Note: the PDK is modified. The flow below ran on ASAP7 with modified .lib files, in which the cells' delays, pin capacitances and power were randomly rescaled. The results are therefore not those of the original ASAP7. The other PDK files (.lef, .gds, wire RC) are unchanged.

==> src/rtl/tdm_demux_1to4_pkg.sv <==
// ----------------------------------------------------------------------------
// tdm_demux_1to4_pkg
// Shared definitions for the 1-to-4 TDM demultiplexer:
//   state_e   - framing FSM encoding (HUNT, RUN)
//   CH_A..D   - channel indices carried on sel (0..3)
//   ERRCNT_W  - width of the optional framing-error counter
// ----------------------------------------------------------------------------
package tdm_demux_1to4_pkg;

    typedef enum logic {
        HUNT = 1'b0,   // waiting for a sync-flagged channel-A sample
        RUN  = 1'b1    // frame alignment acquired
    } state_e;

    localparam logic [1:0] CH_A = 2'd0;
    localparam logic [1:0] CH_B = 2'd1;
    localparam logic [1:0] CH_C = 2'd2;
    localparam logic [1:0] CH_D = 2'd3;

    localparam int ERRCNT_W = 8;

endpackage : tdm_demux_1to4_pkg

==> src/rtl/tdm_demux_1to4_chan_counter.sv <==
// ----------------------------------------------------------------------------
// chan_counter
// 2-bit wrapping channel counter. load_one forces the count to channel B
// (the sample just accepted was channel A); otherwise inc advances it,
// wrapping from D back to A.
// Ports:
//   clk, rst_n  - clock, asynchronous active-low reset (count -> CH_A)
//   load_one    - synchronous load of 1, has priority over inc
//   inc         - increment enable
//   cnt         - current channel index
// ----------------------------------------------------------------------------
module chan_counter
    import tdm_demux_1to4_pkg::*;
(
    input  logic       clk,
    input  logic       rst_n,
    input  logic       load_one,
    input  logic       inc,
    output logic [1:0] cnt
);

    // NOTE: sequential state uses non-blocking assignments so every register
    // samples the pre-edge values of the others, independent of block order.
    always_ff @(posedge clk or negedge rst_n) begin
        if (!rst_n) begin
            cnt <= CH_A;
        end else if (load_one) begin
            cnt <= CH_B;
        end else if (inc) begin
            cnt <= cnt + 2'd1;   // natural 2-bit wrap D -> A
        end
    end

endmodule : chan_counter

==> src/rtl/tdm_demux_1to4.sv <==
// ----------------------------------------------------------------------------
// tdm_demux_1to4
// Splits a serial time-division stream (channel order A,B,C,D) into four
// registered parallel outputs. A sync flag on a valid sample marks channel A.
// Samples A..C are held in shadow registers; the channel-D sample commits the
// whole frame to dout_a..dout_d in one edge, so the outputs always show one
// complete, coherent frame.
//
// Optional feature macro: TDM_DEMUX_ERRCNT_EN adds a saturating framing-error
// counter on port err_count.
//
// Ports:
//   clk, rst_n        - clock, asynchronous active-low reset
//   din, din_valid    - sample stream and its qualifier
//   sync              - channel-A marker (only meaningful with din_valid)
//   dout_a..dout_d    - last complete frame
//   frame_valid       - one-cycle pulse when dout_* update
//   sel               - channel index the next accepted sample goes to
//   locked            - high while frame alignment is held (RUN)
//   frame_err         - one-cycle pulse when sync arrives mid-frame
//   err_count         - framing-error count (TDM_DEMUX_ERRCNT_EN only)
// ----------------------------------------------------------------------------
module tdm_demux_1to4
    import tdm_demux_1to4_pkg::*;
#(
    parameter int W = 1
) (
    input  logic                clk,
    input  logic                rst_n,
    input  logic [W-1:0]        din,
    input  logic                din_valid,
    input  logic                sync,
    output logic [W-1:0]        dout_a,
    output logic [W-1:0]        dout_b,
    output logic [W-1:0]        dout_c,
    output logic [W-1:0]        dout_d,
    output logic                frame_valid,
    output logic [1:0]          sel,
    output logic                locked,
    output logic                frame_err
`ifdef TDM_DEMUX_ERRCNT_EN
    ,
    output logic [ERRCNT_W-1:0] err_count
`endif
);

    state_e       state, state_next;
    logic         load_one, inc;
    logic         wr_a, wr_b, wr_c;
    logic         frame_done, err_hit;
    logic [W-1:0] shadow_a, shadow_b, shadow_c;

    chan_counter u_chan_counter (
        .clk      (clk),
        .rst_n    (rst_n),
        .load_one (load_one),
        .inc      (inc),
        .cnt      (sel)
    );

    always_ff @(posedge clk or negedge rst_n) begin
        if (!rst_n) begin
            state <= HUNT;
        end else begin
            state <= state_next;
        end
    end

    // Next-state and per-sample control. Nothing happens without din_valid.
    // NOTE: every signal driven here gets a default first; a path that left
    // one unassigned would infer a latch.
    always_comb begin
        state_next = state;
        load_one   = 1'b0;
        inc        = 1'b0;
        wr_a       = 1'b0;
        wr_b       = 1'b0;
        wr_c       = 1'b0;
        frame_done = 1'b0;
        err_hit    = 1'b0;

        if (din_valid) begin
            if (state == HUNT) begin
                if (sync) begin
                    wr_a       = 1'b1;
                    load_one   = 1'b1;
                    state_next = RUN;
                end
            end else if (sync && (sel != CH_A)) begin
                // Sync mid-frame: drop the partial frame and restart it
                // with this sample as channel A.
                err_hit  = 1'b1;
                wr_a     = 1'b1;
                load_one = 1'b1;
            end else begin
                // At CH_A the sample is taken as channel A whatever sync says.
                inc = 1'b1;
                unique case (sel)
                    CH_A: wr_a       = 1'b1;
                    CH_B: wr_b       = 1'b1;
                    CH_C: wr_c       = 1'b1;
                    CH_D: frame_done = 1'b1;
                endcase
            end
        end
    end

    // NOTE: the shadow and output registers are reset along with the control
    // state so a frame started before reset can never leak onto dout_*.
    always_ff @(posedge clk or negedge rst_n) begin
        if (!rst_n) begin
            shadow_a    <= '0;
            shadow_b    <= '0;
            shadow_c    <= '0;
            dout_a      <= '0;
            dout_b      <= '0;
            dout_c      <= '0;
            dout_d      <= '0;
            frame_valid <= 1'b0;
            frame_err   <= 1'b0;
        end else begin
            frame_valid <= frame_done;
            frame_err   <= err_hit;
            if (wr_a) shadow_a <= din;
            if (wr_b) shadow_b <= din;
            if (wr_c) shadow_c <= din;
            if (frame_done) begin
                dout_a <= shadow_a;
                dout_b <= shadow_b;
                dout_c <= shadow_c;
                dout_d <= din;   // channel D goes straight to the output
            end
        end
    end

    assign locked = (state == RUN);

`ifdef TDM_DEMUX_ERRCNT_EN
    always_ff @(posedge clk or negedge rst_n) begin
        if (!rst_n) begin
            err_count <= '0;
        end else if (err_hit && (err_count != '1)) begin
            err_count <= err_count + ERRCNT_W'(1);   // saturates at all-ones
        end
    end
`endif

endmodule : tdm_demux_1to4

==> config.mk <==
export PLATFORM = asap7
export DESIGN_NAME = tdm_demux_1to4
export DESIGN_NICKNAME = d
export VERILOG_FILES = /design/src/rtl/tdm_demux_1to4_pkg.sv /design/src/rtl/tdm_demux_1to4_chan_counter.sv /design/src/rtl/tdm_demux_1to4.sv
export SDC_FILE = /design/constraint.sdc
export NUM_CORES = 1
export LEC_CHECK = 0
export ABC_AREA = 0
export BC_NLDM_LIB_FILES = /design/modified/asap7sc7p5t_AO_RVT_FF_nldm_211120.lib /design/modified/asap7sc7p5t_INVBUF_RVT_FF_nldm_220122.lib /design/modified/asap7sc7p5t_OA_RVT_FF_nldm_211120.lib /design/modified/asap7sc7p5t_SIMPLE_RVT_FF_nldm_211120.lib /design/modified/asap7sc7p5t_SEQ_RVT_FF_nldm_220123.lib
export BUFFER_PORTS_ARGS = -buffer_cell BUFx2_ASAP7_75t_R
export CELL_PAD_IN_SITES_DETAIL_PLACEMENT = 0
export CELL_PAD_IN_SITES_GLOBAL_PLACEMENT = 2
export CORE_ASPECT_RATIO = 0.7
export CORE_MARGIN = 3
export CORE_UTILIZATION = 37
export CORNER = BC
export CTS_BUF_LIST = BUFx4_ASAP7_75t_R BUFx8_ASAP7_75t_R
export DETAILED_ROUTE_END_ITERATION = 7
export PLACE_DENSITY = 0.89
export SYNTH_ARGS = -nofsm -noshare
export SYNTH_HDL_FRONTEND = slang
export SYNTH_HIERARCHICAL = 1
export SYNTH_MINIMUM_KEEP_SIZE = 0
export SYNTH_SLANG_ARGS = --single-unit
==> constraint.sdc <==
# times in ps, capacitances in fF
create_clock -name clk -period 190 [get_ports clk]
set_input_delay 9.5 -clock clk [delete_from_list [all_inputs] [get_ports clk]]
set_output_delay 9.5 -clock clk [all_outputs]
set_load 1 [all_outputs]
==> asap7_excerpts/config.mk <==
# From asap7/config.mk (excerpt)
# The design's config.mk overrides what is set with ?=.
export DONT_USE_CELLS          = *x1p*_ASAP7* *xp*_ASAP7*
export DONT_USE_CELLS          += SDF* ICG*
export IO_PLACER_H             ?= M4
export IO_PLACER_V             ?= M5
export PLACE_DENSITY ?= 0.60
export MIN_ROUTING_LAYER       ?= M2
export MIN_CLK_ROUTING_LAYER   ?= M4
export MAX_ROUTING_LAYER       ?= M7
==> asap7_excerpts/tech.lef <==
# From asap7/lef/asap7_tech_1x_201209.lef (excerpt)
LAYER M2
  TYPE ROUTING ;
  DIRECTION HORIZONTAL ;
  WIDTH 0.018 ;
  PITCH 0.045 0.036 ;
END M2
LAYER M3
  TYPE ROUTING ;
  DIRECTION VERTICAL ;
  PITCH 0.036 ;
  WIDTH 0.018 ;
END M3
LAYER M4
  TYPE ROUTING ;
  DIRECTION HORIZONTAL ;
  PITCH 0.048 ;
  WIDTH 0.024 ;
END M4
LAYER M5
  TYPE ROUTING ;
  DIRECTION VERTICAL ;
  PITCH 0.048 ;
  WIDTH 0.024 ;
END M5
LAYER M6
  TYPE ROUTING ;
  DIRECTION HORIZONTAL ;
  PITCH 0.064 ;
  WIDTH 0.032 ;
END M6
LAYER M7
  TYPE ROUTING ;
  DIRECTION VERTICAL ;
  PITCH 0.064 ;
  WIDTH 0.032 ;
  TYPE ROUTING ;
  DIRECTION VERTICAL ;
END M7
# From asap7/lef/asap7sc7p5t_28_R_1x_220121a.lef (excerpt)
SITE asap7sc7p5t
  CLASS CORE ;
  SIZE 0.054 BY 0.270 ;
END asap7sc7p5t
==> asap7_excerpts/setRC.tcl <==
# From asap7/setRC.tcl (excerpt)
# Resistance in kohm and capacitance in fF, per um of wire. Final timing uses extracted values instead.
set_layer_rc -layer M2 -resistance 4.62311E-02 -capacitance 1.84542E-01
set_layer_rc -layer M3 -resistance 3.63251E-02 -capacitance 1.53955E-01
set_layer_rc -layer M4 -resistance 2.03083E-02 -capacitance 1.89434E-01
set_layer_rc -layer M5 -resistance 1.93005E-02 -capacitance 1.71593E-01
set_layer_rc -layer M6 -resistance 1.18619E-02 -capacitance 1.76146E-01
set_layer_rc -layer M7 -resistance 1.25311E-02 -capacitance 1.47030E-01
set_wire_rc -signal -resistance 3.23151E-02 -capacitance 1.73323E-01
set_wire_rc -clock -resistance 5.13971E-02 -capacitance 1.44549E-01
==> asap7_excerpts/modified/cells.lib <==
/* modified .lib: these are not the original PDK's values */
/* Excerpt of the modified library that the flow read. Cells: for some kinds of gate, the type with
   the most total area after synthesis of run 1. It also covers part of the worst setup path after
   layout of run 1. Delay tables are given for some arcs of that path, cut to the rows and columns
   near its slews and loads. Of an arc's conditions, only those that set its delay on the path are
   kept. Further tables are examples, with their first few index points only. Units and nominal
   conditions, the same in each file, are given once. Everything else is left out. */
/* /design/modified/asap7sc7p5t_AO_RVT_FF_nldm_211120.lib (modified) */
library (asap7sc7p5t_AO_RVT_FF_nldm_211120) {
  delay_model : table_lookup;
  capacitive_load_unit (1,ff);
  leakage_power_unit : "1pW";
  time_unit : "1ps";
  voltage_unit : "1V";
  input_threshold_pct_fall : 50;
  input_threshold_pct_rise : 50;
  nom_voltage : 0.77;
  output_threshold_pct_fall : 50;
  output_threshold_pct_rise : 50;
  slew_lower_threshold_pct_fall : 10;
  slew_lower_threshold_pct_rise : 10;
  slew_upper_threshold_pct_fall : 90;
  slew_upper_threshold_pct_rise : 90;
  lu_table_template (delay_template_7x7_x1) {
    variable_1 : input_net_transition;
    variable_2 : total_output_net_capacitance;
  }
  cell (AO21x1_ASAP7_75t_R) {
    area : 0.08748;
    leakage_power () {
      value : 84.4756;
    }
    pin (Y) {
      direction : output;
      function : "(A1 * A2) + (B)";
    }
    pin (A1) {
      direction : input;
      capacitance : 0.607608;
    }
    pin (A2) {
      direction : input;
      capacitance : 0.62149;
    }
    pin (B) {
      direction : input;
      capacitance : 0.621774;
    }
  }
  cell (AO21x2_ASAP7_75t_R) {
    area : 0.10206;
    pin (Y) {
      direction : output;
      function : "(A1 * A2) + (B)";
      timing () {
        related_pin : "B";
        timing_sense : positive_unate;
        timing_type : combinational;
        when : "(!A1 * A2)";
        cell_fall (delay_template_7x7_x1) {
          index_1 ("5, 10, 20");
          index_2 ("1.44, 2.88, 5.76");
          values ( \
            "22.7231, 25.8275, 30.989", \
            "24.1319, 27.247, 32.4043", \
            "26.9436, 30.0373, 35.1831" \
          );
        }
      }
    }
    pin (A1) {
      direction : input;
      capacitance : 0.607242;
    }
    pin (A2) {
      direction : input;
      capacitance : 0.622847;
    }
    pin (B) {
      direction : input;
      capacitance : 0.623095;
    }
  }
}
/* /design/modified/asap7sc7p5t_INVBUF_RVT_FF_nldm_220122.lib (modified) */
library (asap7sc7p5t_INVBUF_RVT_FF_nldm_211120) {
  lu_table_template (delay_template_7x7_x1) {
    variable_1 : input_net_transition;
    variable_2 : total_output_net_capacitance;
  }
  cell (BUFx12f_ASAP7_75t_R) {
    area : 0.26244;
    leakage_power () {
      value : 631.451;
    }
    pin (Y) {
      direction : output;
      function : "A";
      timing () {
        related_pin : "A";
        timing_sense : positive_unate;
        timing_type : combinational;
        cell_rise (delay_template_7x7_x1) {
          index_1 ("5, 10");
          index_2 ("5.76, 11.52");
          values ( \
            "14.3588, 16.6273", \
            "16.2139, 18.4774" \
          );
        }
      }
    }
    pin (A) {
      direction : input;
      capacitance : 1.95131;
    }
  }
  cell (INVx1_ASAP7_75t_R) {
    area : 0.04374;
    leakage_power () {
      value : 35.8778;
    }
    pin (Y) {
      direction : output;
      function : "!A";
    }
    pin (A) {
      direction : input;
      capacitance : 0.69739;
    }
  }
  cell (INVx4_ASAP7_75t_R) {
    area : 0.08748;
    pin (Y) {
      direction : output;
      function : "!A";
      timing () {
        related_pin : "A";
        timing_sense : negative_unate;
        timing_type : combinational;
        cell_rise (delay_template_7x7_x1) {
          index_1 ("20, 40");
          index_2 ("2.88, 5.76");
          values ( \
            "10.0406, 13.631", \
            "13.3058, 18.0492" \
          );
        }
      }
    }
    pin (A) {
      direction : input;
      capacitance : 2.64517;
    }
  }
}
/* /design/modified/asap7sc7p5t_OA_RVT_FF_nldm_211120.lib (modified) */
library (asap7sc7p5t_OA_RVT_FF_nldm_211120) {
  lu_table_template (delay_template_7x7_x1) {
    variable_1 : input_net_transition;
    variable_2 : total_output_net_capacitance;
  }
  power_lut_template (power_template_7x7_x1) {
    variable_1 : input_transition_time;
    variable_2 : total_output_net_capacitance;
  }
  cell (OA21x2_ASAP7_75t_R) {
    area : 0.10206;
    leakage_power () {
      value : 100.634;
    }
    pin (Y) {
      direction : output;
      function : "(A1 * B) + (A2 * B)";
      timing () {
        related_pin : "A1";
        timing_sense : positive_unate;
        timing_type : combinational;
        cell_rise (delay_template_7x7_x1) {
          index_1 ("5, 10, 20");
          index_2 ("1.44, 2.88");
          values ( \
            "19.4095, 22.55", \
            "21.2232, 24.3643", \
            "24.7004, 27.8092" \
          );
        }
      }
      internal_power () {
        related_pin : "B";
        when : "(!A1 * A2)";
        rise_power (power_template_7x7_x1) {
          index_1 ("5, 10");
          index_2 ("1.44, 2.88, 5.76");
          values ( \
            "0.183513, 0.192006, 0.201469", \
            "0.178526, 0.186455, 0.196422" \
          );
        }
      }
    }
    pin (A1) {
      direction : input;
      capacitance : 0.494686;
    }
    pin (A2) {
      direction : input;
      capacitance : 0.518792;
    }
    pin (B) {
      direction : input;
      capacitance : 0.509057;
    }
  }
}
/* /design/modified/asap7sc7p5t_SIMPLE_RVT_FF_nldm_211120.lib (modified) */
library (asap7sc7p5t_SIMPLE_RVT_FF_nldm_250407) {
  lu_table_template (delay_template_7x7) {
    variable_1 : input_net_transition;
    variable_2 : total_output_net_capacitance;
  }
  power_lut_template (power_template_7x7) {
    variable_1 : input_transition_time;
    variable_2 : total_output_net_capacitance;
  }
  cell (AND5x2_ASAP7_75t_R) {
    area : 0.2916;
    cell_leakage_power : 102.438;
    leakage_power () {
      value : 102.438;
    }
    pin (Y) {
      direction : output;
      function : "(A * B * C * D * E)";
      timing () {
        related_pin : "E";
        timing_sense : positive_unate;
        timing_type : combinational;
        cell_rise (delay_template_7x7) {
          index_1 ("10, 20, 40");
          index_2 ("5.76, 11.52");
          values ( \
            "45.1626, 56.3436", \
            "46.6786, 57.8592", \
            "48.8463, 60.0477" \
          );
        }
      }
    }
    pin (A) {
      direction : input;
      capacitance : 0.9997;
    }
    pin (B) {
      direction : input;
      capacitance : 0.955512;
    }
    pin (C) {
      direction : input;
      capacitance : 0.984759;
    }
    pin (D) {
      direction : input;
      capacitance : 0.954123;
    }
    pin (E) {
      direction : input;
      capacitance : 0.94334;
    }
  }
  cell (NAND2x1_ASAP7_75t_R) {
    area : 0.08748;
    cell_leakage_power : 62.0694;
    leakage_power () {
      value : 62.0694;
    }
    pin (Y) {
      direction : output;
      function : "(!A) + (!B)";
      timing () {
        related_pin : "A";
        timing_sense : negative_unate;
        timing_type : combinational;
        cell_rise (delay_template_7x7) {
          index_1 ("5, 10, 20");
          index_2 ("0.72, 1.44, 2.88");
          values ( \
            "8.76308, 11.0256, 15.4237", \
            "10.6152, 12.8913, 17.3193", \
            "13.8926, 16.6007, 21.2033" \
          );
        }
      }
      internal_power () {
        related_pin : "B";
        rise_power (power_template_7x7) {
          index_1 ("5, 10, 20");
          index_2 ("0.72, 1.44, 2.88");
          values ( \
            "0.204604, 0.223698, 0.241169", \
            "0.186611, 0.203177, 0.222446", \
            "0.18025, 0.19016, 0.203456" \
          );
        }
      }
    }
    pin (A) {
      direction : input;
      capacitance : 0.863184;
    }
    pin (B) {
      direction : input;
      capacitance : 0.86444;
    }
  }
  cell (NOR2x2_ASAP7_75t_R) {
    area : 0.1458;
    cell_leakage_power : 95.4182;
    leakage_power () {
      value : 95.4182;
    }
    pin (Y) {
      direction : output;
      function : "(!A * !B)";
      timing () {
        related_pin : "B";
        timing_sense : negative_unate;
        timing_type : combinational;
        cell_fall (delay_template_7x7) {
          index_1 ("40, 80, 160");
          index_2 ("1.44, 2.88");
          values ( \
            "16.9828, 22.1217", \
            "21.6268, 28.3774", \
            "27.8553, 36.7412" \
          );
        }
      }
    }
    pin (A) {
      direction : input;
      capacitance : 2.10831;
    }
    pin (B) {
      direction : input;
      capacitance : 2.22658;
    }
  }
  cell (OR2x2_ASAP7_75t_R) {
    area : 0.08748;
    cell_leakage_power : 75.8273;
    leakage_power () {
      value : 75.8273;
    }
    pin (Y) {
      direction : output;
      function : "(A) + (B)";
      timing () {
        related_pin : "A";
        timing_sense : positive_unate;
        timing_type : combinational;
        cell_rise (delay_template_7x7) {
          index_1 ("5, 10");
          index_2 ("1.44, 2.88");
          values ( \
            "12.5697, 14.6423", \
            "13.9431, 16.0104" \
          );
        }
      }
    }
    pin (A) {
      direction : input;
      capacitance : 0.476519;
    }
    pin (B) {
      direction : input;
      capacitance : 0.474795;
    }
  }
  cell (TIEHIx1_ASAP7_75t_R) {
    area : 0.04374;
    cell_leakage_power : 0.977276;
    leakage_power () {
      value : 0.977276;
    }
    pin (H) {
      direction : output;
      function : "1";
    }
  }
  cell (XNOR2x1_ASAP7_75t_R) {
    area : 0.17496;
    cell_leakage_power : 125.346;
    leakage_power () {
      value : 125.346;
    }
    pin (Y) {
      direction : output;
      function : "(A * B) + (!A * !B)";
      timing () {
        related_pin : "A";
        timing_sense : non_unate;
        timing_type : combinational;
        cell_rise (delay_template_7x7) {
          index_1 ("5, 10, 20");
          index_2 ("0.72, 1.44, 2.88");
          values ( \
            "11.3425, 14.3732, 20.1972", \
            "13.7418, 16.7154, 22.5346", \
            "17.5301, 21.2165, 27.4346" \
          );
        }
      }
    }
    pin (A) {
      direction : input;
      capacitance : 1.10961;
    }
    pin (B) {
      direction : input;
      capacitance : 1.1215;
    }
  }
}
/* /design/modified/asap7sc7p5t_SEQ_RVT_FF_nldm_220123.lib (modified) */
library (asap7sc7p5t_SEQ_RVT_FF_nldm_220123) {
  lu_table_template (delay_template_7x7) {
    variable_1 : input_net_transition;
    variable_2 : total_output_net_capacitance;
  }
  power_lut_template (passive_power_template_7x1) {
    variable_1 : input_transition_time;
  }
  cell (DFFASRHQNx1_ASAP7_75t_R) {
    area : 0.37908;
    leakage_power () {
      value : 255.499;
    }
    pin (QN) {
      direction : output;
      function : "IQN";
      timing () {
        related_pin : "CLK";
        timing_sense : non_unate;
        timing_type : rising_edge;
        cell_fall (delay_template_7x7) {
          index_1 ("10, 20, 40");
          index_2 ("2.88, 5.76");
          values ( \
            "48.7774, 58.5041", \
            "51.6101, 61.3373", \
            "55.7891, 65.5242" \
          );
        }
      }
    }
    pin (CLK) {
      direction : input;
      capacitance : 0.437742;
      internal_power () {
        when : "(!D * !RESETN * !SETN * !QN)";
        rise_power (passive_power_template_7x1) {
          index_1 ("5, 10, 20");
          values ( \
            "0.18063, 0.178016, 0.175485" \
          );
        }
      }
    }
    pin (D) {
      direction : input;
      capacitance : 0.542383;
    }
    pin (RESETN) {
      direction : input;
      capacitance : 0.698531;
    }
    pin (SETN) {
      direction : input;
      capacitance : 1.01308;
    }
    ff (IQN,IQNN) {
      clear : "!SETN";
      clocked_on : "CLK";
      next_state : "!D";
      preset : "!RESETN";
    }
  }
}
(results with the modified .lib)
* The excerpt's cells in the synthesized netlist of run 1
** Cells by type
- DFFASRHQNx1 :: count 12, total area 4.549 µm²
- NAND2x1 :: count 6, total area 0.525 µm²
- OA21x2 :: count 5, total area 0.510 µm²
- INVx1 :: count 10, total area 0.437 µm²
- AND5x2 :: count 1, total area 0.292 µm²
- AO21x1 :: count 3, total area 0.262 µm²
- BUFx12f :: count 1, total area 0.262 µm²
- INVx4 :: count 2, total area 0.175 µm²
- OR2x2 :: count 2, total area 0.175 µm²
- XNOR2x1 :: count 1, total area 0.175 µm²
- NOR2x2 :: count 1, total area 0.146 µm²
- AO21x2 :: count 1, total area 0.102 µm²
- TIEHIx1 :: count 2, total area 0.087 µm²
- other types (10) :: count 10, total area 1.137 µm²
- all cells :: count 57, total area 8.835 µm²

* Worst setup path after layout of run 1, arc by arc
Extracted parasitics: loads include the wires, and delays are computed at the effective capacitance, not at the whole load.
** Start of the path
- Path kind :: flip-flop to flip-flop
- Clock arrival at the launching flip-flop :: 43.0 ps
** Arcs
- DFFASRHQNx1 :: pins CLK to QN, edges rise to fall, wire delay to the input 0.0 ps, slew at the input 13.6 ps, load 5.11 fF, arc delay 57.2 ps
- INVx4 :: pins A to Y, edges fall to rise, wire delay to the input 0.1 ps, slew at the input 39.6 ps, load 3.55 fF, arc delay 14.2 ps
- AND5x2 :: pins E to Y, edges rise to rise, wire delay to the input 0.2 ps, slew at the input 17.4 ps, load 8.54 fF, arc delay 50.9 ps
- NOR2x2 :: pins B to Y, edges rise to fall, wire delay to the input 1.7 ps, slew at the input 43.1 ps, load 0.68 fF, arc delay 14.5 ps
- AO21x2 :: pins B to Y, edges fall to fall, wire delay to the input 0.0 ps, slew at the input 16.3 ps, load 0.68 fF, arc delay 24.3 ps
** At the end point
- Arrival :: 206.2 ps
- Data required time :: 230.4 ps
- Slack :: 24.2 ps

(results with the modified .lib)
==> out/results.txt, run 1 <==
Outcome = finished, final reports clean
Initial Util = 40.45%
Routed len/inst = 1.390 um
M3 WL post-DR = 66 um
Total Wirelength = 164 um
Number of synthesized register bits = 12
Fmax = 6.030 GHz
I/O pins = 14
Max-slew headroom = 86.53%
Final setup vio count = 0
Actual slew at the worst max-slew pin = 43.10 ps
Compound-Gate Fraction of Synth Area = 14.52%
Cells after DPL = 107
Synthesized cell area = 8.835 um2
Ys async rst share = 100.0%
Final worst path period need = 165.8 ps
Initial DRC Count = 7
Critical Path Source Type = flop
Top-count cell post-synth = DFFASRHQNx1
Htree depth = 1
Fin crit share = 87.29%
Distinct cell type count of the synthesized netlist = 23
All-Layer GR Usage = 1.782%
Simple-gate share of the synthesized area = 20.46%
Comb pwr share = 43.5%
Vias in the first global route = 520
Max cap viols = 0
First-pass GRT wire length = 258 um
Row cnt = 14
Share of the synthesized area in the top cell type = 51.49%
Clk root buf = BUFx4
Clock power share = 25.0%
Wire length on M2 = 62 um
Final nets = 96
Worst setup EP type = flop
Synth area leaders = DFFASRHQNx1 51%, NAND2x1 5.9%, OA21x2 5.8%
Buffers on Ports = 13
Switching share of power = 36.91%
Sequential Power Share = 31.4%
Power Internal = 205.6 uW
Crit-path slowest cell = DFFASRHQNx1
CP Class = reg2reg
Largest net degree at the start of global routing = 13
Most frequent cells after synthesis = 12 x DFFASRHQNx1, 10 x INVx1, 6 x NAND2x1
Tightest Hold Check Type = in2reg
Adder-Cell Fraction of Synth Area = 0%
Die Y = 10.09 um
Die area = 119.4 um2
Ant diodes = 0
Register area share after synthesis = 51.49%
Top delay family on crit path = simple AND/OR/NAND/NOR gates
Area grow syn2layout = 33.18%
Num CTS Buffers = 3
CTS tree = done
Largest family of logic cells by synthesized area = simple AND/OR/NAND/NOR gates
CP required = 230 ps
Fin. max-slew vios = 0
Xor and xnor area share after synthesis = 1.980%
Crit path max fanout = 9
Worst Path Buf+Inv = 1
Largest area contributor in the netlist = DFFASRHQNx1
Final clock skew = 1.634 ps
Final HPWL DP = 126.2 um
Syn avg cell area = 0.1550 um2
Later-pin clock latency in the skew report = 44 ps
Final TNS setup = 0 ps
Final ANT Viol Nets = 0
Clock Sinks = 12
Pwr per Cell Area = 27,710 nW/um2
Max VDD drop = 0.008568 V
# DRC = 0
RSZ-0062 raised after global routing = no
Bufs on Longest Clock Path = 2
Total gr overflow = 0
Arrival time at the worst endpoint = 206 ps
GP Congestion = 0.4590
Setup bufs post-CTS = 0
Drt pass-1 iters = 2
Die W = 11.84 um
Final Hold Fails = 0
Psw = 120.3 uW
Non-Filler Instances = 118
CORE AREA = 21.84 um2
DR vias = 578
Post-synthesis cell count = 57
Worst-path clk slew = 14 ps
CP max stage delay = 57 ps
Layout cell share with drive strength beyond 1 = 44.44%
Most common flop cell mapped by yosys = DFFASRHQNx1
Yosys warning count = 33
CP Cell Sequence = INVx4, AND5x2, NOR2x2, AO21x2
Pleak = 6.138 nW
Via density = 4.898
M4 WL post-DR = 26 um
-- cells by family (layout without fill, tap and decap cells) --
logic type	after synthesis	in the layout
compound gates	12	12
other cells	2	12
simple gates	16	16
buf+inv	14	37
xor+xnor	1	1
flops	12	12
-- per-layer routing --
layer	up-vias	share of wire, %	track usage, %
M7	-	0	0
M2	310	38	3.388
M6	0	0	0
M4	8	16	2.026
M3	27	40	2.739
M1	233	-	-
M5	0	4.9	0.7970
-- timing repair --
item / in CTS / in global routing
endpoints found under the hold margin: 18 / 0
resized for setup: 0 / 0
hold buffers: 7 / 0
-- layout make-up --
| class | instances | area, um2 |
|---|---|---|
| Tap cell | 28 | 0.8165 |
| Sequential cell | 12 | 4.549 |
| Inverter | 13 | 0.6707 |
| Clock buffer | 4 | 0.4811 |
| Multi-Input combinational cell | 29 | 3.266 |
| Timing Repair Buffer | 20 | 1.458 |
| Tie cell | 12 | 0.5249 |
| Fill cell | 105 | 10.07 |
-- stage by stage --
step | hold WS (ps) | power [mW] | area (um2) | utilization (%) | worst slack (ps)
2_1_floorplan | -7.573 | 0.2083 | 9.273 | - | 28.38
4_1_cts | 2.638 | 0.3308 | 11.77 | 53.87 | 24.57
3_5_place_dp | 15.69 | 0.2454 | 10.77 | 49.33 | 26.00
6_report | 2.830 | 0.3260 | 11.77 | 53.87 | 24.16
5_1_grt | 3.961 | 0.3423 | 11.77 | 53.87 | 19.73
3_3_place_gp | 15.65 | 0.2454 | 10.77 | 49.33 | 25.79
-- worst paths after layout --
| check | start | endpoint | slack [ps] | cells past startpoint |
|---|---|---|---|---|
| setup / recovery | locked$_DFFE_PN0P_ | dout_d$_DFFE_PN0P_ | 24 | 4 |
| hold / removal | din | shadow_c$_DFFE_PN0P_ | 3 | 4 |
| setup reg to reg | locked$_DFFE_PN0P_ | dout_d$_DFFE_PN0P_ | 24 | 4 |
| hold reg to reg | shadow_c$_DFFE_PN0P_ | shadow_c$_DFFE_PN0P_ | 40 | 1 |
| max in group asynchronous | rst_n | u_chan_counter/cnt[1]$_DFFE_PN0P_ | 168 | 4 |
| min in group asynchronous | rst_n | dout_d$_DFFE_PN0P_ | 13 | 4 |
-- registers in the layout (all words and copies together), names as in the netlist --
name	flops
shadow_a	1
frame_valid	1
dout_d	1
dout_c	1
u_chan_counter/cnt	2
dout_b	1
locked	1
frame_err	1
shadow_b	1
shadow_c	1
dout_a	1
-- worst register-to-register path: cells and delay by family (launching register included) --
| family | cells | stage delay, ps |
|---|---|---|
| AND/OR/NAND/NOR | 2 | 67 |
| buffers and inverters | 1 | 14 |
| AO/OA/AOI/OAI | 1 | 24 |
| flip-flops | 1 | 57 |
-- power by group through the flow --
stage	registers, mW	logic, mW	clock network (mW)
6_report	0.102	0.142	0.0816
5_1_grt	0.105	0.152	0.0854
4_1_cts	0.103	0.145	0.0826
3_5_place_dp	0.104	0.141	0
3_3_place_gp	0.104	0.141	0
2_1_floorplan	0.102	0.106	0
-- layout by cell type (no fill, tap or decap), types with 2 or more instances in the layout --
| cell type | n |
|---|---|
| AO21x1 | 3 |
| BUFx2 | 20 |
| BUFx4 | 3 |
| DFFASRHQNx1 | 12 |
| INVx1 | 10 |
| INVx4 | 2 |
| NAND2x1 | 6 |
| OA21x2 | 5 |
| OR2x2 | 2 |
| TIEHIx1 | 12 |
Power figures use the tool's default switching activity.
==> inputs of run 2 (changes only) <==
CORE_ASPECT_RATIO = 1.4   (was 0.7)
(results with the modified .lib)
==> out/results.txt, run 2 (synthesis gave the netlist of run 1 again) <==
PostCTS Resize Cnt = 0 (unchanged)
Die Y = 11.78 um (+17%)
Top reg by flops = u_chan_counter/cnt
Initial Util = 39.87% (-0.59 points)
Final clock skew = 1.275 ps (-0.3593 ps)
Final worst path period need = 165.6 ps (-0.2049 ps)
Commonest non-fill, non-tap cell in the layout = BUFx2
Crit-path slowest cell = DFFASRHQNx1
Max cap viols = 0 (unchanged)
Die area = 119.4 um2 (about the same)
CTS tree = done
Vias in the first global route = 552 (+6.2%)
Worst Path Buf+Inv = 1 (unchanged)
Max-slew headroom = 86.71% (+0.18 points)
Comb pwr share = 43.7% (+0.2 points)
Wire length on M2 = 61 um (-1.6%)
Worst-path clk slew = 14 ps (about the same)
Routed len/inst = 1.269 um (-8.7%)
Final nets = 96 (unchanged)
Row cnt = 20 (+6)
Largest net degree at the start of global routing = 13 (unchanged)
Buffers on Ports = 13 (unchanged)
CORE AREA = 22.16 um2 (+1.5%)
Bufs on Longest Clock Path = 2 (unchanged)
Power Internal = 205.6 uW (about the same)
CP max stage delay = 57 ps (about the same)
Switching share of power = 36.86% (-0.055 points)
Fmax = 6.037 GHz (+0.12%)
Later-pin clock latency in the skew report = 43 ps (about the same)
Pleak = 6.138 nW (unchanged)
Psw = 120.0 uW (-0.24%)
GP Congestion = 0.4854 (+5.8%)
Pwr per Cell Area = 26,880 nW/um2 (-3.0%)
I/O pins = 14 (unchanged)
Sequential Power Share = 31.5% (about the same)
Clk root buf = BUFx4
CP Cell Sequence = INVx4, AND5x2, NOR2x2, AO21x2
M3 WL post-DR = 65 um (-1.5%)
Total Wirelength = 165 um (+0.61%)
CP required = 231 ps (about the same)
First-pass GRT wire length = 278 um (+7.8%)
Final Hold Fails = 0 (unchanged)
Tightest Hold Check Type = in2reg
RSZ-0062 raised after global routing = no
Clock power share = 24.8% (-0.2 points)
Arrival time at the worst endpoint = 206 ps (about the same)
Total power = 325.7 uW (about the same)
Crit path max fanout = 9 (unchanged)
Outcome = finished, final reports clean
Htree depth = 1 (unchanged)
Area grow syn2layout = 37.14%
Actual slew at the worst max-slew pin = 42.54 ps (-0.5665 ps)
Drt pass-1 iters = 3 (+1)
Via density = 4.377 (-11%)
DR vias = 569 (-1.6%)
Top delay family on crit path = simple AND/OR/NAND/NOR gates
Final ANT Viol Nets = 0 (unchanged)
Initial DRC Count = 27 (+20)
Worst setup EP type = flop
# DRC = 0 (unchanged)
Fill cell count = 123 (+17%)
Most frequent cells in the layout = 20 x BUFx2, 12 x DFFASRHQNx1, 12 x TIEHIx1, 10 x INVx1, 6 x NAND2x1
Layout cell share with drive strength beyond 1 = 44.44% (unchanged)
Ant diodes = 0 (unchanged)
M4 WL post-DR = 29 um (+12%)
Final TNS setup = 0 ps (unchanged)
Final HPWL DP = 134.8 um (+6.8%)
Clock Sinks = 12 (unchanged)
Max reg flops = 2 (unchanged)
Num CTS Buffers = 3 (unchanged)
All-Layer GR Usage = 1.867% (+0.085 points)
Max VDD drop = 0.006531 V (-24%)
CP Class = reg2reg
Total gr overflow = 0 (unchanged)
Die W = 10.13 um (-14%)
Fin. max-slew vios = 0 (unchanged)
Setup bufs post-CTS = 0 (unchanged)
Critical Path Source Type = flop
Fin crit share = 87.18% (-0.11 points)
Final setup vio count = 0 (unchanged)
[run 2: cell counts in the layout (fill, tap and decap cells not counted)]
Identical to the previous run, type by type.
[run 2: path summary, 6_finish.rpt]
kind	start	end	slack, ps	depth (start not counted)
setup reg to reg	locked$_DFFE_PN0P_	dout_d$_DFFE_PN0P_	24	4
setup / recovery	locked$_DFFE_PN0P_	dout_d$_DFFE_PN0P_	24	4
max in group asynchronous	rst_n	dout_a$_DFFE_PN0P_	168	4
hold reg to reg	shadow_c$_DFFE_PN0P_	shadow_c$_DFFE_PN0P_	40	1
min in group asynchronous	rst_n	dout_d$_DFFE_PN0P_	13	4
hold / removal	din	shadow_c$_DFFE_PN0P_	4	4
[run 2: power by group through the flow]
stage          Sequential [mW]  Combinational (mW)  Clock (mW)
6_report                 0.103               0.142      0.0808
5_1_grt                  0.105               0.154      0.0867
4_1_cts                  0.103               0.146      0.0824
3_5_place_dp             0.104               0.142           0
3_3_place_gp             0.104               0.141           0
2_1_floorplan            0.102               0.106           0
[run 2: final cells by class]
| cell class | count | area [um2] | area share (%) |
|---|---|---|---|
| sequential | 12 | 4.549 | 37.55 |
| multi-input combinational | 29 | 3.266 | 26.96 |
| timing repair buffer | 20 | 1.458 | 12.03 |
| tap | 40 | 1.166 | 9.627 |
| inverter | 13 | 0.6707 | 5.535 |
| tie | 12 | 0.5249 | 4.332 |
| clock buffer | 4 | 0.4811 | 3.971 |
[run 2: what timing repair did]
action                                  CTS  global route
endpoints found under the hold margin    18             0
hold buffers                              7             0
endpoints found under the setup margin    0             0
[run 2: metrics by stage]
| stage | worst slack, ps | util [%] | std cells | instance area [um2] | hold slack [ps] |
|---|---|---|---|---|---|
| final | 24.36 | 54.67 | 130 | 12.12 | 3.793 |
| after global routing | 18.98 | 54.67 | 130 | 12.12 | 3.840 |
| after CTS | 23.51 | 54.67 | 130 | 12.12 | 3.539 |
| after detailed placement | 24.50 | 50.20 | 119 | 11.12 | 15.65 |
| after global placement | 25.50 | 50.20 | 119 | 11.12 | 15.67 |
| after floorplan | 28.38 | - | 67 | 9.273 | -7.573 |
[run 2: per-layer routing]
| metal | global-route usage [%] | share of wire, % | vias to the layer above |
|---|---|---|---|
| M7 | 0 | 0 | - |
| M6 | 0 | 0 | 0 |
| M5 | 0.9202 | 4.8 | 0 |
| M4 | 2.029 | 18 | 7 |
| M3 | 2.952 | 39 | 27 |
| M2 | 3.484 | 37 | 301 |
| M1 | - | - | 234 |
[run 2: worst min-delay path: stages]
cell	delay, ps
BUFx2	13
BUFx2	18
NAND2x1	11
OAI21x1	7
